This run uses the IHP SG13G2 PDK with a modified .lib file. The gates' delay, capacitance and power values were changed, so the results differ from those of the original IHP SG13G2. The other PDK files (.lef, .gds, wire RC) are unchanged.

===== src/rtl/waveform_pkg.sv =====
`default_nettype none
// ============================================================================
// Module  : waveform_pkg
// Brief   : Shared defaults, FSM encoding and saturating band-limit helpers.
// Rev     : 1.0  initial release
// ============================================================================
package waveform_pkg;

    localparam int unsigned c_sample_w = 12;
    localparam int unsigned c_cnt_w    = 16;
    localparam int unsigned c_hyst     = 16;

    typedef enum logic [1:0] {
        ST_IDLE    = 2'd0,
        ST_ACQUIRE = 2'd1,
        ST_MEASURE = 2'd2
    } state_t;

    function automatic int unsigned sat_sub(input int unsigned a, input int unsigned b);
        return (a > b) ? (a - b) : 32'd0;
    endfunction

    // Operands are sample-sized, so a + b cannot wrap 32 bits.
    function automatic int unsigned sat_add(input int unsigned a, input int unsigned b,
                                            input int unsigned lim);
        return ((a + b) > lim) ? lim : (a + b);
    endfunction

endpackage
`default_nettype wire


===== src/rtl/level_crossing_detector.sv =====
`default_nettype none
// ============================================================================
// Module  : level_crossing_detector
// Brief   : Hysteretic rising-crossing strobe around a supplied threshold.
// Rev     : 1.0  initial release
// ============================================================================
module level_crossing_detector
    import waveform_pkg::*;
#(
    parameter int unsigned SAMPLE_W = c_sample_w,
    parameter int unsigned HYST     = c_hyst
) (
    input  logic                clock,
    input  logic                resetn,
    input  logic                i_sample_valid,
    input  logic [SAMPLE_W-1:0] i_sample,
    input  logic [SAMPLE_W-1:0] i_thr,
    output logic                o_rise
);

    localparam int unsigned c_full = (32'd1 << SAMPLE_W) - 32'd1;

    logic                r_arm;
    logic [SAMPLE_W-1:0] w_band_lo;
    logic [SAMPLE_W-1:0] w_band_hi;

    assign w_band_lo = SAMPLE_W'(sat_sub(32'(i_thr), HYST));
    assign w_band_hi = SAMPLE_W'(sat_add(32'(i_thr), HYST, c_full));
    assign o_rise    = i_sample_valid & r_arm & (i_sample >= w_band_hi);

    always_ff @(posedge clock or negedge resetn) begin
        if (!resetn) begin
            r_arm <= 1'b0;
        end else if (i_sample_valid) begin
            if (o_rise) begin
                r_arm <= 1'b0;
            end else if (i_sample < w_band_lo) begin
                r_arm <= 1'b1;
            end
        end
    end

endmodule
`default_nettype wire


===== src/rtl/waveform_analyzer.sv =====
`default_nettype none
// ============================================================================
// Module  : waveform_analyzer
// Brief   : Measures max, min and period of a periodic sample stream.
// Rev     : 1.0  initial release
// ============================================================================
module waveform_analyzer
    import waveform_pkg::*;
#(
    parameter int unsigned SAMPLE_W = c_sample_w,
    parameter int unsigned CNT_W    = c_cnt_w,
    parameter int unsigned HYST     = c_hyst
) (
    input  logic                clock,
    input  logic                resetn,
    input  logic                sample_valid,
    input  logic [SAMPLE_W-1:0] sample,
    output logic [SAMPLE_W-1:0] meas_max,
    output logic [SAMPLE_W-1:0] meas_min,
    output logic [CNT_W-1:0]    meas_period,
    output logic                meas_valid,
    output logic                locked,
    output logic                timeout
);

    // One below saturation: the increment that would reach all-ones times out instead.
    localparam logic [CNT_W-1:0] c_cnt_last = {{(CNT_W-1){1'b1}}, 1'b0};

    state_t              r_state,  w_state_nxt;
    logic [SAMPLE_W-1:0] r_max,    w_max_nxt;
    logic [SAMPLE_W-1:0] r_min,    w_min_nxt;
    logic [SAMPLE_W-1:0] r_thr,    w_thr_nxt;
    logic [CNT_W-1:0]    r_cnt,    w_cnt_nxt;
    logic [SAMPLE_W-1:0] w_mmax_nxt, w_mmin_nxt;
    logic [CNT_W-1:0]    w_mper_nxt;
    logic                w_valid_nxt, w_locked_nxt, w_timeout_nxt;

    logic [SAMPLE_W:0]   w_sum;
    logic [SAMPLE_W-1:0] w_mid;
    logic [SAMPLE_W-1:0] w_det_thr;
    logic                w_rise;

    assign w_sum     = {1'b0, r_max} + {1'b0, r_min};
    assign w_mid     = w_sum[SAMPLE_W:1];
    assign w_det_thr = (r_state == ST_MEASURE) ? r_thr : w_mid;

    level_crossing_detector #(
        .SAMPLE_W (SAMPLE_W),
        .HYST     (HYST)
    ) u_detector (
        .clock          (clock),
        .resetn         (resetn),
        .i_sample_valid (sample_valid),
        .i_sample       (sample),
        .i_thr          (w_det_thr),
        .o_rise         (w_rise)
    );

    always_comb begin
        w_state_nxt   = r_state;
        w_max_nxt     = r_max;
        w_min_nxt     = r_min;
        w_thr_nxt     = r_thr;
        w_cnt_nxt     = r_cnt;
        w_mmax_nxt    = meas_max;
        w_mmin_nxt    = meas_min;
        w_mper_nxt    = meas_period;
        w_valid_nxt   = 1'b0;
        w_locked_nxt  = locked;
        w_timeout_nxt = 1'b0;
        if (sample_valid) begin
            case (r_state)
                ST_IDLE: begin
                    w_max_nxt   = sample;
                    w_min_nxt   = sample;
                    w_cnt_nxt   = {{(CNT_W-1){1'b0}}, 1'b1};
                    w_state_nxt = ST_ACQUIRE;
                end
                ST_ACQUIRE, ST_MEASURE: begin
                    if (w_rise) begin
                        if (r_state == ST_MEASURE) begin
                            w_mmax_nxt   = r_max;
                            w_mmin_nxt   = r_min;
                            w_mper_nxt   = r_cnt;
                            w_valid_nxt  = 1'b1;
                            w_locked_nxt = 1'b1;
                        end
                        w_thr_nxt   = w_mid;
                        w_max_nxt   = sample;
                        w_min_nxt   = sample;
                        w_cnt_nxt   = {{(CNT_W-1){1'b0}}, 1'b1};
                        w_state_nxt = ST_MEASURE;
                    end else if (r_cnt == c_cnt_last) begin
                        w_timeout_nxt = 1'b1;
                        w_locked_nxt  = 1'b0;
                        w_max_nxt     = sample;
                        w_min_nxt     = sample;
                        w_cnt_nxt     = {{(CNT_W-1){1'b0}}, 1'b1};
                        w_state_nxt   = ST_ACQUIRE;
                    end else begin
                        w_max_nxt = (sample > r_max) ? sample : r_max;
                        w_min_nxt = (sample < r_min) ? sample : r_min;
                        w_cnt_nxt = r_cnt + 1'b1;
                    end
                end
                default: w_state_nxt = ST_IDLE;
            endcase
        end
    end

    always_ff @(posedge clock or negedge resetn) begin
        if (!resetn) begin
            r_state     <= ST_IDLE;
            r_max       <= '0;
            r_min       <= '0;
            r_thr       <= '0;
            r_cnt       <= '0;
            meas_max    <= '0;
            meas_min    <= '0;
            meas_period <= '0;
            meas_valid  <= 1'b0;
            locked      <= 1'b0;
            timeout     <= 1'b0;
        end else begin
            r_state     <= w_state_nxt;
            r_max       <= w_max_nxt;
            r_min       <= w_min_nxt;
            r_thr       <= w_thr_nxt;
            r_cnt       <= w_cnt_nxt;
            meas_max    <= w_mmax_nxt;
            meas_min    <= w_mmin_nxt;
            meas_period <= w_mper_nxt;
            meas_valid  <= w_valid_nxt;
            locked      <= w_locked_nxt;
            timeout     <= w_timeout_nxt;
        end
    end

endmodule
`default_nettype wire


===== config.mk =====
export PLATFORM = ihp-sg13g2
export DESIGN_NAME = waveform_analyzer
export DESIGN_NICKNAME = d
export VERILOG_FILES = /design/src/rtl/waveform_pkg.sv /design/src/rtl/level_crossing_detector.sv /design/src/rtl/waveform_analyzer.sv
export SDC_FILE = /design/constraint.sdc
export NUM_CORES = 1
export LEC_CHECK = 0
export BUFFER_PORTS_ARGS = -buffer_cell sg13g2_buf_2
export CORE_ASPECT_RATIO = 1.5
export CORE_MARGIN = 25
export CORE_UTILIZATION = 54
export DETAILED_ROUTE_END_ITERATION = 6
export LIB_FILES = /design/modified/sg13g2_stdcell_typ_1p20V_25C.lib
export PLACE_DENSITY = 0.8
export RECOVER_POWER = 50
export SETUP_SLACK_MARGIN = 0.4
export SYNTH_ARGS = -nofsm -noshare
export SYNTH_HDL_FRONTEND = slang
export SYNTH_HIERARCHICAL = 1
export SYNTH_SLANG_ARGS = --single-unit

===== constraint.sdc =====
create_clock -name clock -period 1.9 [get_ports clock]
set_input_delay 0.095 -clock clock [delete_from_list [all_inputs] [get_ports clock]]
set_output_delay 0.095 -clock clock [all_outputs]
set_load 0.01 [all_outputs]

===== ihp-sg13g2_excerpts/config.mk =====
# Excerpt of ihp-sg13g2/config.mk
# A value set with ?= is a default, which the design's own settings replace.
export DONT_USE_CELLS += \
sg13g2_lgcp_1 \
sg13g2_sighold \
sg13g2_slgcp_1 \
sg13g2_dfrbp_2
export IO_PLACER_V ?= Metal2
export IO_PLACER_H ?= Metal3
export MIN_ROUTING_LAYER    ?= Metal2
export MAX_ROUTING_LAYER    ?= Metal5

===== ihp-sg13g2_excerpts/tech.lef =====
# Excerpt of ihp-sg13g2/lef/sg13g2_tech.lef
LAYER Metal2
  TYPE ROUTING ;
  DIRECTION VERTICAL ;
  PITCH 0.48 ;
  WIDTH 0.20 ;
END Metal2
LAYER Metal3
  TYPE ROUTING ;
  DIRECTION HORIZONTAL ;
  PITCH 0.42 ;
  WIDTH 0.20 ;
END Metal3
LAYER Metal4
  TYPE ROUTING ;
  DIRECTION VERTICAL ;
  PITCH 0.48 ;
  WIDTH 0.20 ;
END Metal4
LAYER Metal5
  TYPE ROUTING ;
  DIRECTION HORIZONTAL ;
  PITCH 0.42 ;
  WIDTH 0.20 ;
END Metal5
# Excerpt of ihp-sg13g2/lef/sg13g2_stdcell.lef
SITE CoreSite
  CLASS CORE ;
  SIZE 0.48 BY 3.78 ;
END CoreSite

===== ihp-sg13g2_excerpts/setRC.tcl =====
# Excerpt of ihp-sg13g2/setRC.tcl
# Resistance in kohm and capacitance in pF, per um of wire. Final timing uses extracted values instead.
set_layer_rc -layer Metal2 -resistance 2.53519E-03 -capacitance 1.69121E-04
set_layer_rc -layer Metal3 -resistance 1.54329E-03 -capacitance 1.82832E-04
set_layer_rc -layer Metal4 -resistance 6.31424E-04 -capacitance 1.66454E-04
set_layer_rc -layer Metal5 -resistance 6.84051E-04 -capacitance 8.57431E-05
set_wire_rc -signal -resistance 2.07259E-03 -capacitance 1.73072E-04
set_wire_rc -clock -resistance 2.48603E-03 -capacitance 1.44812E-04

===== ihp-sg13g2_excerpts/modified/cells.lib =====
/* Modified .lib (not the original IHP SG13G2 values) */
/* Excerpt of the modified library that the flow read. Cells: for some kinds of gate, the type with
   the most total area after synthesis (run 1). It also covers part of the worst setup path after
   synthesis (run 1). Some of that path's arcs have their delay table, with only the index points
   near the path's slews and loads. Where several tables fit an arc's edges, the slowest sets its
   delay; tables that set no delay on this path are left out. Further tables are examples, with
   their first few index points only. Everything else is left out. */
/* /design/modified/sg13g2_stdcell_typ_1p20V_25C.lib (modified) */
library (sg13g2_stdcell_typ_1p20V_25C) {
  delay_model : table_lookup;
  capacitive_load_unit (1,pf);
  leakage_power_unit : "1pW";
  time_unit : "1ns";
  voltage_unit : "1V";
  input_threshold_pct_fall : 50;
  input_threshold_pct_rise : 50;
  nom_voltage : 1.2;
  output_threshold_pct_fall : 50;
  output_threshold_pct_rise : 50;
  slew_lower_threshold_pct_fall : 20;
  slew_lower_threshold_pct_rise : 20;
  slew_upper_threshold_pct_fall : 80;
  slew_upper_threshold_pct_rise : 80;
  power_lut_template (POWER_7x7ds1) {
    variable_1 : input_transition_time;
    variable_2 : total_output_net_capacitance;
  }
  lu_table_template (TIMING_DELAY_7x7ds1) {
    variable_1 : input_net_transition;
    variable_2 : total_output_net_capacitance;
  }
  power_lut_template (passive_POWER_7x1ds1) {
    variable_1 : input_transition_time;
  }
  cell (sg13g2_a21oi_1) {
    area : 9.072;
    cell_leakage_power : 98.4502;
    pin (Y) {
      direction : "output";
      function : "!((A1*A2)+B1)";
      timing () {
        related_pin : "A1";
        timing_sense : negative_unate;
        timing_type : combinational;
        cell_rise (TIMING_DELAY_7x7ds1) {
          index_1 ("0.0186, 0.0966");
          index_2 ("0.001, 0.0234");
          values ( \
            "0.0309607, 0.117944", \
            "0.0479475, 0.139367" \
          );
        }
      }
    }
    pin (A1) {
      direction : "input";
      capacitance : 0.0020796;
    }
    pin (A2) {
      direction : "input";
      capacitance : 0.00210415;
    }
    pin (B1) {
      direction : "input";
      capacitance : 0.00198602;
    }
  }
  cell (sg13g2_and2_1) {
    area : 9.072;
    cell_leakage_power : 67.4289;
    pin (X) {
      direction : "output";
      function : "(A*B)";
      timing () {
        related_pin : "A";
        timing_sense : positive_unate;
        timing_type : combinational;
        cell_fall (TIMING_DELAY_7x7ds1) {
          index_1 ("0.0186, 0.0966, 0.174");
          index_2 ("0.001, 0.0234");
          values ( \
            "0.0338283, 0.0673788", \
            "0.0539625, 0.0883494", \
            "0.0665118, 0.10186" \
          );
        }
      }
    }
    pin (A) {
      direction : "input";
      capacitance : 0.00167809;
    }
    pin (B) {
      direction : "input";
      capacitance : 0.00167384;
    }
  }
  cell (sg13g2_buf_1) {
    area : 7.2576;
    cell_leakage_power : 100.388;
    pin (X) {
      direction : "output";
      function : "A";
    }
    pin (A) {
      direction : "input";
      capacitance : 0.00196915;
    }
  }
  cell (sg13g2_buf_4) {
    area : 14.5152;
    pin (X) {
      direction : "output";
      function : "A";
      timing () {
        related_pin : "A";
        timing_sense : positive_unate;
        timing_type : combinational;
        cell_fall (TIMING_DELAY_7x7ds1) {
          index_1 ("0.0186, 0.0966");
          index_2 ("0.001, 0.0936");
          values ( \
            "0.0374668, 0.0759876", \
            "0.0599071, 0.099033" \
          );
        }
      }
    }
    pin (A) {
      direction : "input";
      capacitance : 0.00322087;
    }
  }
  cell (sg13g2_dfrbpq_1) {
    area : 48.9888;
    cell_leakage_power : 296.099;
    pin (Q) {
      direction : "output";
      function : "IQ";
      timing () {
        related_pin : "CLK";
        timing_sense : non_unate;
        timing_type : rising_edge;
        cell_fall (TIMING_DELAY_7x7ds1) {
          index_1 ("0.0186, 0.0966");
          index_2 ("0.001, 0.0234");
          values ( \
            "0.132685, 0.179841", \
            "0.165029, 0.212294" \
          );
        }
      }
    }
    pin (CLK) {
      direction : "input";
      capacitance : 0.00232653;
      internal_power () {
        rise_power (passive_POWER_7x1ds1) {
          index_1 ("0.0186, 0.0966, 0.174");
          values ( \
            "0.00607574, 0.00586328, 0.00587779" \
          );
        }
      }
    }
    pin (D) {
      direction : "input";
      capacitance : 0.00119248;
    }
    pin (RESET_B) {
      direction : "input";
      capacitance : 0.00427279;
    }
    ff (IQ,IQN) {
      clear : "RESET_B'";
      clocked_on : "CLK";
      next_state : "D";
    }
  }
  cell (sg13g2_inv_1) {
    area : 5.4432;
    cell_leakage_power : 43.4722;
    pin (Y) {
      direction : "output";
      function : "!(A)";
      timing () {
        related_pin : "A";
        timing_sense : negative_unate;
        timing_type : combinational;
        cell_fall (TIMING_DELAY_7x7ds1) {
          index_1 ("0.0186, 0.0966");
          index_2 ("0.001, 0.0234, 0.039");
          values ( \
            "0.0113338, 0.0411245, 0.0607666", \
            "0.02262, 0.0671745, 0.0886247" \
          );
        }
      }
    }
    pin (A) {
      direction : "input";
      capacitance : 0.00215059;
    }
  }
  cell (sg13g2_mux2_1) {
    area : 18.144;
    cell_leakage_power : 194.608;
    pin (X) {
      direction : "output";
      function : "(!S*A0)+(S*A1)";
      timing () {
        related_pin : "S";
        timing_sense : negative_unate;
        timing_type : combinational;
        when : "(A0 * !A1)";
        cell_fall (TIMING_DELAY_7x7ds1) {
          index_1 ("0.0186, 0.0966");
          index_2 ("0.001, 0.0234");
          values ( \
            "0.0970249, 0.143279", \
            "0.120394, 0.166598" \
          );
        }
      }
      internal_power () {
        related_pin : "S";
        rise_power (POWER_7x7ds1) {
          index_1 ("0.0186, 0.0966");
          index_2 ("0.001, 0.0234");
          values ( \
            "0.00698911, 0.00728217", \
            "0.00691878, 0.00719698" \
          );
        }
      }
    }
    pin (A0) {
      direction : "input";
      capacitance : 0.00275274;
    }
    pin (A1) {
      direction : "input";
      capacitance : 0.00285576;
    }
    pin (S) {
      direction : "input";
      capacitance : 0.00499981;
    }
  }
  cell (sg13g2_nand2_1) {
    area : 7.2576;
    cell_leakage_power : 42.2477;
    pin (Y) {
      direction : "output";
      function : "!(A*B)";
    }
    pin (A) {
      direction : "input";
      capacitance : 0.00236646;
    }
    pin (B) {
      direction : "input";
      capacitance : 0.00244206;
    }
  }
  cell (sg13g2_nand4_1) {
    area : 10.8864;
    pin (Y) {
      direction : "output";
      function : "!(A*B*C*D)";
      timing () {
        related_pin : "B";
        timing_sense : negative_unate;
        timing_type : combinational;
        cell_rise (TIMING_DELAY_7x7ds1) {
          index_1 ("0.0186, 0.0966");
          index_2 ("0.001, 0.0234");
          values ( \
            "0.0246823, 0.0747788", \
            "0.0473107, 0.109156" \
          );
        }
      }
    }
    pin (A) {
      direction : "input";
      capacitance : 0.00235424;
    }
    pin (B) {
      direction : "input";
      capacitance : 0.00246848;
    }
    pin (C) {
      direction : "input";
      capacitance : 0.00248384;
    }
    pin (D) {
      direction : "input";
      capacitance : 0.00245946;
    }
  }
  cell (sg13g2_nor2_1) {
    area : 7.2576;
    cell_leakage_power : 47.2664;
    pin (Y) {
      direction : "output";
      function : "!(A+B)";
    }
    pin (A) {
      direction : "input";
      capacitance : 0.00310149;
    }
    pin (B) {
      direction : "input";
      capacitance : 0.00297744;
    }
  }
  cell (sg13g2_nor3_2) {
    area : 16.3296;
    pin (Y) {
      direction : "output";
      function : "!(A+B+C)";
      timing () {
        related_pin : "B";
        timing_sense : negative_unate;
        timing_type : combinational;
        cell_rise (TIMING_DELAY_7x7ds1) {
          index_1 ("0.0186, 0.0966");
          index_2 ("0.001, 0.0468, 0.078");
          values ( \
            "0.0329957, 0.137391, 0.207389", \
            "0.0455142, 0.152229, 0.222503" \
          );
        }
      }
    }
    pin (A) {
      direction : "input";
      capacitance : 0.00587488;
    }
    pin (B) {
      direction : "input";
      capacitance : 0.00586684;
    }
    pin (C) {
      direction : "input";
      capacitance : 0.00568329;
    }
  }
  cell (sg13g2_o21ai_1) {
    area : 9.072;
    cell_leakage_power : 88.648;
    pin (Y) {
      direction : "output";
      function : "!((A1+A2)*B1)";
      timing () {
        related_pin : "B1";
        timing_sense : negative_unate;
        timing_type : combinational;
        when : "(!A1 * A2)";
        cell_rise (TIMING_DELAY_7x7ds1) {
          index_1 ("0.0186, 0.0966");
          index_2 ("0.001, 0.0234");
          values ( \
            "0.0146783, 0.0581633", \
            "0.0279955, 0.0824634" \
          );
        }
      }
      internal_power () {
        related_pin : "B1";
        rise_power (POWER_7x7ds1) {
          index_1 ("0.0186, 0.0966, 0.174");
          index_2 ("0.001, 0.0234, 0.039");
          values ( \
            "0.00127734, 0.0016647, 0.00165895", \
            "0.00116167, 0.00148667, 0.00151607", \
            "0.0012735, 0.00137757, 0.00148041" \
          );
        }
      }
    }
    pin (A1) {
      direction : "input";
      capacitance : 0.00306811;
    }
    pin (A2) {
      direction : "input";
      capacitance : 0.00303995;
    }
    pin (B1) {
      direction : "input";
      capacitance : 0.00292076;
    }
  }
  cell (sg13g2_or2_1) {
    area : 9.072;
    cell_leakage_power : 81.5754;
    pin (X) {
      direction : "output";
      function : "(A+B)";
      timing () {
        related_pin : "A";
        timing_sense : positive_unate;
        timing_type : combinational;
        cell_rise (TIMING_DELAY_7x7ds1) {
          index_1 ("0.0186, 0.0966, 0.174");
          index_2 ("0.001, 0.0234, 0.039");
          values ( \
            "0.0310017, 0.0672876, 0.0911757", \
            "0.0514417, 0.0880154, 0.111933", \
            "0.0646234, 0.101675, 0.12557" \
          );
        }
      }
    }
    pin (A) {
      direction : "input";
      capacitance : 0.00224656;
    }
    pin (B) {
      direction : "input";
      capacitance : 0.00209038;
    }
  }
  cell (sg13g2_xor2_1) {
    area : 14.5152;
    cell_leakage_power : 99.8012;
    pin (X) {
      direction : "output";
      function : "(A^B)";
      timing () {
        related_pin : "A";
        timing_sense : non_unate;
        timing_type : combinational;
        cell_rise (TIMING_DELAY_7x7ds1) {
          index_1 ("0.0186, 0.0966, 0.174");
          index_2 ("0.001, 0.0234, 0.039");
          values ( \
            "0.0481555, 0.156347, 0.230447", \
            "0.0716185, 0.183489, 0.25783", \
            "0.085977, 0.206337, 0.2813" \
          );
        }
      }
    }
    pin (A) {
      direction : "input";
      capacitance : 0.00448131;
    }
    pin (B) {
      direction : "input";
      capacitance : 0.00400578;
    }
  }
}

The following results are with the modified .lib, not the original.
=== Use of the excerpt's cells after synthesis (run 1) ===
{| class="wikitable"
|+ Cells by type
! library cell !! number !! area of all instances (um2)
|-
| dfrbpq_1 || 98 || 4800.9
|-
| mux2_1 || 74 || 1342.7
|-
| o21ai_1 || 54 || 489.9
|-
| nor2_1 || 60 || 435.5
|-
| buf_1 || 56 || 406.4
|-
| nand2_1 || 49 || 355.6
|-
| xor2_1 || 23 || 333.8
|-
| a21oi_1 || 32 || 290.3
|-
| nand4_1 || 16 || 174.2
|-
| inv_1 || 27 || 147.0
|-
| and2_1 || 12 || 108.9
|-
| buf_4 || 4 || 58.1
|-
| or2_1 || 6 || 54.4
|-
| nor3_2 || 2 || 32.7
|-
| other types (21) || 174 || 1926.6
|-
| total || 687 || 10956.8
|}

=== Cell delays on the worst setup path before layout (run 1) ===
OpenSTA, ideal clock, no wires.

* Path type: register -> register
* Launch clock arrival: 0.0000 ns

{| class="wikitable"
|+ Arc by arc
! library cell !! arc !! transitions !! input slew (ns) !! output load (pF) !! cell delay (ns) !! arrival at the output (ns)
|-
| dfrbpq_1 || CLK->Q || rise->fall || 0.0000 || 0.0139 || 0.1521 || 0.1521
|-
| and2_1 || A->X || fall->fall || 0.0443 || 0.0019 || 0.0419 || 0.1940
|-
| buf_1 || A->X || fall->fall || 0.0111 || 0.0083 || 0.0405 || 0.2345
|-
| a221oi_1 || B2->Y || fall->rise || 0.0213 || 0.0063 || 0.1024 || 0.3370
|-
| o21ai_1 || A2->Y || rise->fall || 0.0971 || 0.0049 || 0.0453 || 0.3823
|-
| a221oi_1 || B1->Y || fall->rise || 0.0281 || 0.0023 || 0.0729 || 0.4552
|-
| buf_2 || A->X || rise->rise || 0.0654 || 0.0125 || 0.0578 || 0.5130
|-
| a21o_2 || B1->X || rise->rise || 0.0234 || 0.0077 || 0.0453 || 0.5583
|-
| nand4_1 || C->Y || rise->fall || 0.0226 || 0.0031 || 0.0767 || 0.6350
|-
| buf_4 || A->X || fall->fall || 0.0588 || 0.0133 || 0.0542 || 0.6892
|-
| a21o_1 || A2->X || fall->fall || 0.0160 || 0.0047 || 0.0727 || 0.7619
|-
| nand4_1 || B->Y || fall->rise || 0.0217 || 0.0025 || 0.0291 || 0.7910
|-
| [5 not listed] || n/a || n/a || n/a || n/a || n/a || n/a
|-
| a221oi_1 || C1->Y || fall->rise || 0.0496 || 0.0022 || 0.0534 || 1.1912
|-
| a22oi_1 || A2->Y || rise->fall || 0.0642 || 0.0059 || 0.0578 || 1.2490
|-
| nor3_2 || B->Y || fall->rise || 0.0423 || 0.0060 || 0.0482 || 1.2973
|-
| buf_1 || A->X || rise->rise || 0.0387 || 0.0172 || 0.0635 || 1.3608
|-
| nor2_1 || A->Y || rise->fall || 0.0476 || 0.0040 || 0.0218 || 1.3826
|-
| and2_1 || B->X || fall->fall || 0.0154 || 0.0022 || 0.0379 || 1.4205
|-
| buf_2 || A->X || fall->fall || 0.0113 || 0.0166 || 0.0472 || 1.4677
|-
| o21ai_1 || B1->Y || fall->rise || 0.0229 || 0.0074 || 0.0280 || 1.4957
|-
| inv_1 || A->Y || rise->fall || 0.0622 || 0.0021 || 0.0195 || 1.5152
|-
| a21oi_1 || A1->Y || fall->rise || 0.0124 || 0.0034 || 0.0387 || 1.5539
|-
| buf_4 || A->X || rise->rise || 0.0403 || 0.0505 || 0.0738 || 1.6277
|-
| mux2_1 || S->X || rise->fall || 0.0400 || 0.0012 || 0.1038 || 1.7316
|}

* Data arrival time: 1.7316 ns
* Data required time: 1.7983 ns
* Path slack: 0.0667 ns

The following results are with the modified .lib, not the original.
==> results of run 1 <==
## layer usage
metal | part of all wire | track usage | routed length (um)
Metal2 | 0.54 | 0.234 | 13300
Metal3 | 0.37 | 0.115 | 9180
Metal4 | 0.085 | 0.00992 | 2090
Metal5 | 0 | 0 | 0
## sequential cells by signal (all words and copies together), names as in the netlist
signal	cells
r_min	12
meas_period	16
r_cnt	16
locked	1
meas_min	12
r_state	2
meas_valid	1
u_detector/r_arm	1
meas_max	12
r_thr	12
timeout	1
r_max	12
## worst min-delay path: stages
cell and delay, ns:
buf_2 0.06, nor3_1 0.04, nor2_1 0.02
## path summary, 6_finish.rpt
kind                                  end  slack, ns  depth (start not counted)
setup reg to reg                r_thr[11]      -0.20                         39
max in group asynchronous     meas_max[2]       1.30                          5
min in group asynchronous  meas_period[5]       0.12                          1
hold reg to reg                  r_thr[8]       0.23                          2
setup / recovery                r_thr[11]      -0.20                         39
hold / removal                  r_min[10]       0.09                          3
## cell families after synthesis
logic type,Yosys count,synth area share
AOI/OAI and AO/OA,120,0.112
xor gates and xnor gates,44,0.0583
muxes,74,0.123
buffers and inverters,97,0.0652
DFF,98,0.438
and+or+nand+nor,254,0.204
## stage by stage
stage	std cells	cell area, um2	hold slack (ns)	utilization	setup WS, ns
final	873	13700	0.0946	0.698	-0.201
after CTS	860	13500	0.0721	0.687	0.117
after floorplan	687	11100	0.178	-	0.134
after detailed placement	760	11600	0.223	0.590	-0.0489
after global routing	873	13700	0.0955	0.698	-0.284
after global placement	760	11600	0.215	0.590	0.0414
## cell usage after synthesis, drive strengths merged (16+ instances only)
cell / instances / share of area
dfrbpq: 98 / 0.44
mux2: 74 / 0.12
buf: 69 / 0.051
nor2: 60 / 0.040
o21ai: 54 / 0.045
nand2: 50 / 0.033
a21oi: 34 / 0.029
inv: 28 / 0.014
nand3: 25 / 0.021
nor2b: 25 / 0.021
xor2: 23 / 0.030
xnor2: 21 / 0.028
nand2b: 20 / 0.017
nor3: 17 / 0.015
nand4: 16 / 0.016
## cell type report
| cell class | instances | area share |
|---|---|---|
| inverter | 28 | 0.0112 |
| multi-input combinational | 492 | 0.408 |
| clock buffer | 31 | 0.0638 |
| sequential | 98 | 0.350 |
| timing repair buffer | 224 | 0.167 |
## what timing repair did
| action | 4_1_cts | 5_1_grt |
|---|---|---|
| resized for setup | 77 | 32 |
| gates cloned | 0 | 0 |
| setup buffers | 69 | 13 |
| endpoints found under the setup margin | 98 | 98 |
| pin swaps | 41 | 24 |
==> results.toml, run 1 <==
[die]
die_x_um = 166
top_level_ports = 58
core_area_mm2 = 0.0197
die_area_mm2 = 0.0373
start_util = 0.557
rows = 45
n_tap_cell = 0
fp.dieH_um = 224

[clock_network]
clk_pin_slew_ns = 0.01
htreeDepth = 4
cts_tree = "done"
cts_buffers = 17
insertion_delay_ns = 0.16
ctsHoldBuffers = 0
cts-root-buf = "buf_8"
clockBufferDepth = 2
cts.sinks = 98

[grt]
grt_max_degree = 17
antenna_found_initial = 0
grt_use_total = 0.0860
first_global_vias = 5511
grt_first_pass_wirelength_um = 37600
grt.overflow.total = 0

[worst_setup_path]
critPathRequiredTime_ns = 1.95
crit_start = "r_min[1]"
worstSetupPathType = "reg -> reg"
path_max_fanout = 4
crit_path_start_kind = "register"
cp-end-kind = "register"
slowest_stage = "dfrbpq_2"
critPathMaxStageDelay_ns = 0.15
timing.critical_path.buf_inv = 30
r2r_start = "r_min[1]"
arrival_ns = 2.15
cp_top_family = "buffers and inverters"
cpMostUsedCell = "buf_1"

[route]
via_count = 5835
viasPerCell = 6.68
drt-wirelength-per-cell_um = 28.1
detail-route-antenna-nets = 0
firstDrtPassIters = 4
drt_wl_total_um = 24500
route.detailed.drc = 0
drtIter0Drc = 484

[run_status]
status = "finished, violations left"
violations = "fanout limit, setup timing"

[cells_and_area]
final_nets = 876
final_cell_mix = "buf_1 (128), dfrbpq_1 (95), buf_2 (87)"
drive_gt1_frac = 0.206
num-fill-cells = 851
diodes = 0
register_area_mm2 = 0.00481
multi_input_area_mm2 = 0.00561
final_common_cell = "buf_1"
syn_to_final_growth_pct = 25.4

[placed_design]
place_hpwl_um = 16900
gp_congestion = 0.496
port_buffers = 57

[synth]
synth_area_mm2 = 0.0110
ys.flop_type = "dfrbpq_1"
synth-seq-cells = 98
ys_types = 35
synthCells = 687
syn_nets = 702
seq_area_frac_synth = 0.438
synth_area_per_cell_um2 = 15.9
yosys_warnings = 4

[timing]
hold_viol_final = 0
fin_worst_skew_ns = 0.00479
setup-violations-final = 80
fin_crit_sh = 1.11
worst_slack_ns = -0.201
slew_headroom = 0.916
period_minus_slack_ns = 2.10
fanout_violations = 1
worstMarginPinSlew_ns = 0.210
finalMaxSlewViolations = 0
max_clock_freq_ghz = 0.476
tns_ns = -1.21
rsz0062_at_grt = "true"

[hold_path]
hold_start = "sample[10]"
min_path_type = "in -> reg"

[job]
cap_violations = 0
Power of run 1 is left out: the tool's default activity adds up to more than one toggle a clock period on the data nets, which glitch-free logic cannot reach.
==> run 2, diff against run 1 <==
--- a/config.mk
+++ b/config.mk
@@ -6,9 +6,9 @@
 export NUM_CORES = 1
 export LEC_CHECK = 0
 export BUFFER_PORTS_ARGS = -buffer_cell sg13g2_buf_2
-export CORE_ASPECT_RATIO = 1.5
 export CORE_MARGIN = 25
-export CORE_UTILIZATION = 54
+export CORE_UTILIZATION = 55
+export CTS_BUF_LIST = sg13g2_buf_16
 export DETAILED_ROUTE_END_ITERATION = 6
 export LIB_FILES = /design/modified/sg13g2_stdcell_typ_1p20V_25C.lib
 export PLACE_DENSITY = 0.8
@@ -16,5 +16,4 @@
 export SETUP_SLACK_MARGIN = 0.4
 export SYNTH_ARGS = -nofsm -noshare
 export SYNTH_HDL_FRONTEND = slang
-export SYNTH_HIERARCHICAL = 1
 export SYNTH_SLANG_ARGS = --single-unit
The following results are with the modified .lib, not the original.
==> run 2 against run 1 <==
The flow finishes with violations (fanout limit). Setup slack improved by 0.24 ns. Maximum frequency rose by 13%. Non-clock buffer count is 23 higher. Global-route usage rose by 0.77 points. Area after synthesis increased by 11%. Critical path type unchanged. Critical endpoint is now r_thr[10]. Highest routed layer is now Metal5.
==> results.toml, run 2 <==
[grt]
grt_use_total = 0.0937
antenna_found_initial = 0
grt_max_degree = 17
grt_first_pass_wirelength_um = 43000
first_global_vias = 6415
grt.overflow.total = 0

[timing]
rsz0062_at_grt = "true"
setup-violations-final = 0
fin_worst_skew_ns = 0.00544
hold_viol_final = 0
slew_headroom = 0.921
worst_slack_ns = 0.0391
worstMarginPinSlew_ns = 0.197
finalMaxSlewViolations = 0
fin_crit_sh = 0.979
period_minus_slack_ns = 1.86
max_clock_freq_ghz = 0.537
fanout_violations = 1

[clock_network]
cts-root-buf = "buf_16"
insertion_delay_ns = 0.11
clockBufferDepth = 2
clk_pin_slew_ns = 0.01
cts_tree = "done"
cts_buffers = 17
htreeDepth = 4
ctsHoldBuffers = 0
cts.sinks = 98

[route]
detail-route-antenna-nets = 0
drt-wirelength-per-cell_um = 31.3
wl_metal4_um = 4110
via_count = 7021
firstDrtPassIters = 5
viasPerCell = 7.18
drtIter0Drc = 668
metal3_length_um = 12000
metal2_length_um = 14400
route.detailed.drc = 0
drt_wl_total_um = 30600

[hold_path]
holdPathEnd = "u_detector.r_arm"
hold_start = "sample[10]"
min_path_type = "in -> reg"
min_path_cells = 4

[die]
top_level_ports = 58
die_x_um = 199
start_util = 0.572
core_area_mm2 = 0.0212
n_tap_cell = 0
rows = 38
fp.dieH_um = 199
die_area_mm2 = 0.0394

[worst_setup_path]
critPathMaxStageDelay_ns = 0.18
path_max_fanout = 4
cpMostUsedCell = "buf_2"
worstSetupPathType = "reg -> reg"
slowest_stage = "a221oi_1"
cp-end-kind = "register"
arrival_ns = 1.87
crit_path_start_kind = "register"
r2r_start = "r_max[1]"
regToRegEndpoint = "r_thr[10]"
critPathRequiredTime_ns = 1.91
worstRegToRegCells = 29
r2r_setup_slack_ns = 0.04

[cells_and_area]
drive_gt1_frac = 0.165
final_cell_mix = "buf_1 (163), dfrbpq_1 (85), mux2_1 (79)"
num-fill-cells = 906
final_common_cell = "buf_1"
final_nets = 981
diodes = 0
multi_input_area_mm2 = 0.00644
register_area_mm2 = 0.00482
top_regs = "meas_period (16), r_cnt (16)"
syn_to_final_growth_pct = 21.3

[synth]
syn_nets = 800
seq_area_frac_synth = 0.396
synthCells = 785
synth-seq-cells = 98
netlist.area_leader.share = 0.396
ys_types = 33
ys_top_cells_by_count = "dfrbpq_1 (98), mux2_1 (80), nor2_1 (79)"
yosys_warnings = 1
synth_top_area_cell = "dfrbpq_1"
synth_top_cells_by_area = "dfrbpq_1 (40%), mux2_1 (12%), nor2_1 (4.7%), o21ai_1 (4.2%), a21oi_1 (3.7%)"
ys.flop_type = "dfrbpq_1"
synth_area_per_cell_um2 = 15.5
synth_area_mm2 = 0.0121
yosysMostFrequentCell = "dfrbpq_1"

[placed_design]
port_buffers = 57
place_hpwl_um = 20100
gp_congestion = 0.553
post-place-ws_ns = 0.0777

[run_status]
status = "finished, violations left"
violations = "fanout limit"

[job]
cap_violations = 0
-- run 2: cell count changes in the layout (fill, tap and decap cells not counted), moves of 17 or more --
cell,previous run,this run
buf_1,128,163
buf_2,87,58
nor2_1,42,63
a21oi_1,26,43
nor2b_1,24,7
-- run 2: how the worst max path moves through the flow --
stage | start | endpoint | slack (ns) | depth (start not counted)
global route | r_min[1] | r_thr[10] | -0.02 | 29
floorplan | r_max[1] | meas_min[9] | 0.43 | 21
detailed placement | r_min[1] | meas_max[8] | 0.08 | 16
finish | r_max[1] | r_thr[10] | 0.04 | 29
global placement | r_min[1] | meas_max[11] | 0.17 | 16
CTS | r_min[1] | r_thr[10] | 0.28 | 29
-- run 2: final cells by class --
class,count,area share
Clock buffer,17,0.0524
Inverter,30,0.0115
Clock inverter,14,0.00518
Timing Repair Buffer,247,0.165
Multi-Input combinational cell,572,0.438
Sequential cell,98,0.328
-- run 2: cell families after synthesis --
group,after synthesis,synth area share
and+or+nand+nor,303,0.223
buffers and inverters,115,0.0876
xor gates and xnor gates,46,0.0550
DFF,98,0.396
AOI/OAI and AO/OA,143,0.119
muxes,80,0.120
-- run 2: critical path: cells and delay by family (launching register included) --
kind                   cells  cell delay [ns]
buffers and inverters     22             0.93
AO/OA/AOI/OAI              4             0.39
flip-flops                 1             0.16
XOR/XNOR                   1             0.11
multiplexers               1             0.08
AND/OR/NAND/NOR            1             0.07
-- run 2: per-stage QoR --
step	cells	TNS [ns]	utilization	hold WS (ns)	instance area, um2
detailed placement	836	0	0.581	0.243	12300
finish	978	0	0.693	0.137	14700
CTS	949	0	0.665	0.124	14100
global route	978	-0.0173	0.693	0.128	14700
global placement	836	0	0.581	0.242	12300
floorplan	785	0	-	0.178	12100
-- run 2: metal layers --
| metal | part of all wire | global-route usage | vias up |
|---|---|---|---|
| Metal5 | 0.0032 | 0 | - |
| Metal4 | 0.13 | 0.00935 | 23 |
| Metal3 | 0.39 | 0.139 | 580 |
| Metal2 | 0.47 | 0.238 | 3251 |
| Metal1 | - | - | 3167 |
-- run 2: timing repair --
item	in CTS	in global routing
setup buffers	82	29
pin swaps	28	41
setup endpoints to repair	98	98
gates resized for setup	74	79
gates cloned	0	0
Power of run 2 is left out for the same reason.
==> run 3, diff against run 2 <==
--- a/config.mk
+++ b/config.mk
@@ -13,6 +13,7 @@
 export LIB_FILES = /design/modified/sg13g2_stdcell_typ_1p20V_25C.lib
 export PLACE_DENSITY = 0.8
 export RECOVER_POWER = 50
+export REMOVE_ABC_BUFFERS = 1
 export SETUP_SLACK_MARGIN = 0.4
 export SYNTH_ARGS = -nofsm -noshare
 export SYNTH_HDL_FRONTEND = slang
The following results are with the modified .lib, not the original.
==> run 3 against run 2 <==
The run still ends with fanout limit unresolved. Via count fell by 0.57%. Global-route usage barely moved. Setup slack improved by 0.14 ns. Critical path depth fell by 6. Worst hold slack improved by 0.0057 ns. Sequential share of layout area fell by 0.20 points. Die area did not move. Wire length fell by 0.34%. Critical path type unchanged. Maximum frequency rose by 8.3%.
==> results.toml, run 3 (same netlist as run 2, synthesis figures left out) <==
[timing]
max_clock_freq_ghz = 0.582
fanout_violations = 1
hold_viol_final = 0
finalMaxSlewViolations = 0
fin_crit_sh = 0.904
slew_headroom = 0.916
rsz0062_at_grt = "true"
hold_ws_ns = 0.142
tns_ns = 0
worstMarginPinSlew_ns = 0.211
fin_worst_skew_ns = 0.00623
period_minus_slack_ns = 1.72
setup-violations-final = 0

[worst_setup_path]
crit_chain = "xor2_1, buf_2, or3_1, nand3_1, a22oi_1, and3_1, nand3_1, buf_2, buf_2, buf_8, o21ai_1, a21oi_2, nor4_2, a221oi_1, nand2b_2, buf_1, buf_1, buf_2, buf_1, buf_2, buf_1, nand3_1, nand3_1"
cp-end-kind = "register"
critPathMaxStageDelay_ns = 0.16
cpMostUsedCell = "buf_2"
critPathRequiredTime_ns = 1.90
crit_path_end = "locked"
slowest_stage = "dfrbpq_2"
worstRegToRegCells = 23
path_max_fanout = 4
arrival_ns = 1.72
worstSetupPathType = "reg -> reg"
crit_start = "r_max[6]"
crit_path_start_kind = "register"
r2r_setup_slack_ns = 0.18
r2r_start = "r_max[6]"
regToRegEndpoint = "locked"

[clock_network]
clk_pin_slew_ns = 0.01
cts-root-buf = "buf_16"
ctsHoldBuffers = 0
clockBufferDepth = 2
cts_buffers = 17
cts.sinks = 98
cts_tree = "done"
htreeDepth = 4
insertion_delay_ns = 0.11

[grt]
first_global_vias = 6389
grt_max_degree = 17
grtUsagemetal3 = 0.142
grt_use_metal4 = 0.00710
grt_use_total = 0.0937
grt_first_pass_wirelength_um = 43500
use_metal2 = 0.237
antenna_found_initial = 0
grt-busiest-layer = "Metal2"
grt.overflow.total = 0

[placed_design]
place_inst = 834
place_hpwl_um = 19300
placed_cell_area_mm2 = 0.0123
port_buffers = 57
gp_congestion = 0.527

[cells_and_area]
final_common_cell = "buf_1"
final_nets = 994
stdcell_area_mm2 = 0.0148
finalNonFillerCells = 991
diodes = 0
top_regs = "meas_period (16), r_cnt (16)"
syn_to_final_growth_pct = 22.0
final_cell_mix = "buf_1 (166), dfrbpq_1 (84), mux2_1 (79)"
drive_gt1_frac = 0.171

[route]
viasPerCell = 7.04
drt_wl_total_um = 30500
metal3_length_um = 12400
via_count = 6981
route.detailed.drc = 0
metal2_length_um = 14400
wl_metal4_um = 3570
firstDrtPassIters = 5
drtIter0Drc = 670
drt-wirelength-per-cell_um = 30.8
detail-route-antenna-nets = 0

[die]
rows = 38
n_tap_cell = 0
start_util = 0.572
die_area_mm2 = 0.0394
fp.dieH_um = 199
core_area_mm2 = 0.0212
die_x_um = 199
top_level_ports = 58

[run_status]
status = "finished, violations left"
violations = "fanout limit"

[job]
cap_violations = 0

[hold_path]
min_path_type = "in -> reg"
[run 3: changes by cell type in the layout (fill, tap and decap cells not counted), sizes merged]
cell  previous run  this run
buf            264       277
[run 3: layout make-up]
class                           instances  area (um2)
Clock buffer                           17         771
Multi-Input combinational cell        572        6430
Timing Repair Buffer                  260        2540
Inverter                               30         169
Fill cell                             914        6420
Clock inverter                         14        76.2
Sequential cell                        98        4830
[run 3: worst min path at each step]
| stage | startpoint | end | slack [ns] | depth (start not counted) |
|---|---|---|---|---|
| 5_1_grt | sample[0] | r_max[0] | 0.13 | 2 |
| 2_1_floorplan | sample_valid | timeout | 0.16 | 1 |
| 4_1_cts | resetn | r_thr[0] | 0.12 | 1 |
| 3_5_place_dp | r_cnt[0] | r_cnt[0] | 0.24 | 2 |
| 6_report | sample[10] | u_detector.r_arm | 0.14 | 4 |
| 3_3_place_gp | r_cnt[0] | r_cnt[0] | 0.24 | 2 |
[run 3: metal layers]
| layer | vias to the layer above | part of all wire |
|---|---|---|
| Metal1 | 3197 | - |
| Metal2 | 3199 | 0.47 |
| Metal3 | 563 | 0.41 |
| Metal4 | 22 | 0.12 |
| Metal5 | - | 0.0030 |
[run 3: what timing repair did]
action                                  CTS  global route
pin swaps                                35            55
setup buffers                            85            41
endpoints found under the setup margin   94            98
gates resized for setup                  79            69
[run 3: worst max-delay path, delay by kind of cell, from the launching register on]
kind                      cells  cell delay, ns
and+or+nand+nor               8            0.61
buffers and inverters        10            0.47
AOI/OAI and AO/OA             4            0.25
DFF                           1            0.16
xor gates and xnor gates      1            0.14
[run 3: through the flow]
stage,worst slack (ns),utilization
floorplan,-0.359,-
global placement,0.207,0.580
detailed placement,0.133,0.580
CTS,0.357,0.669
global route,0.0349,0.698
finish,0.181,0.698
Power of run 3 is left out for the same reason.
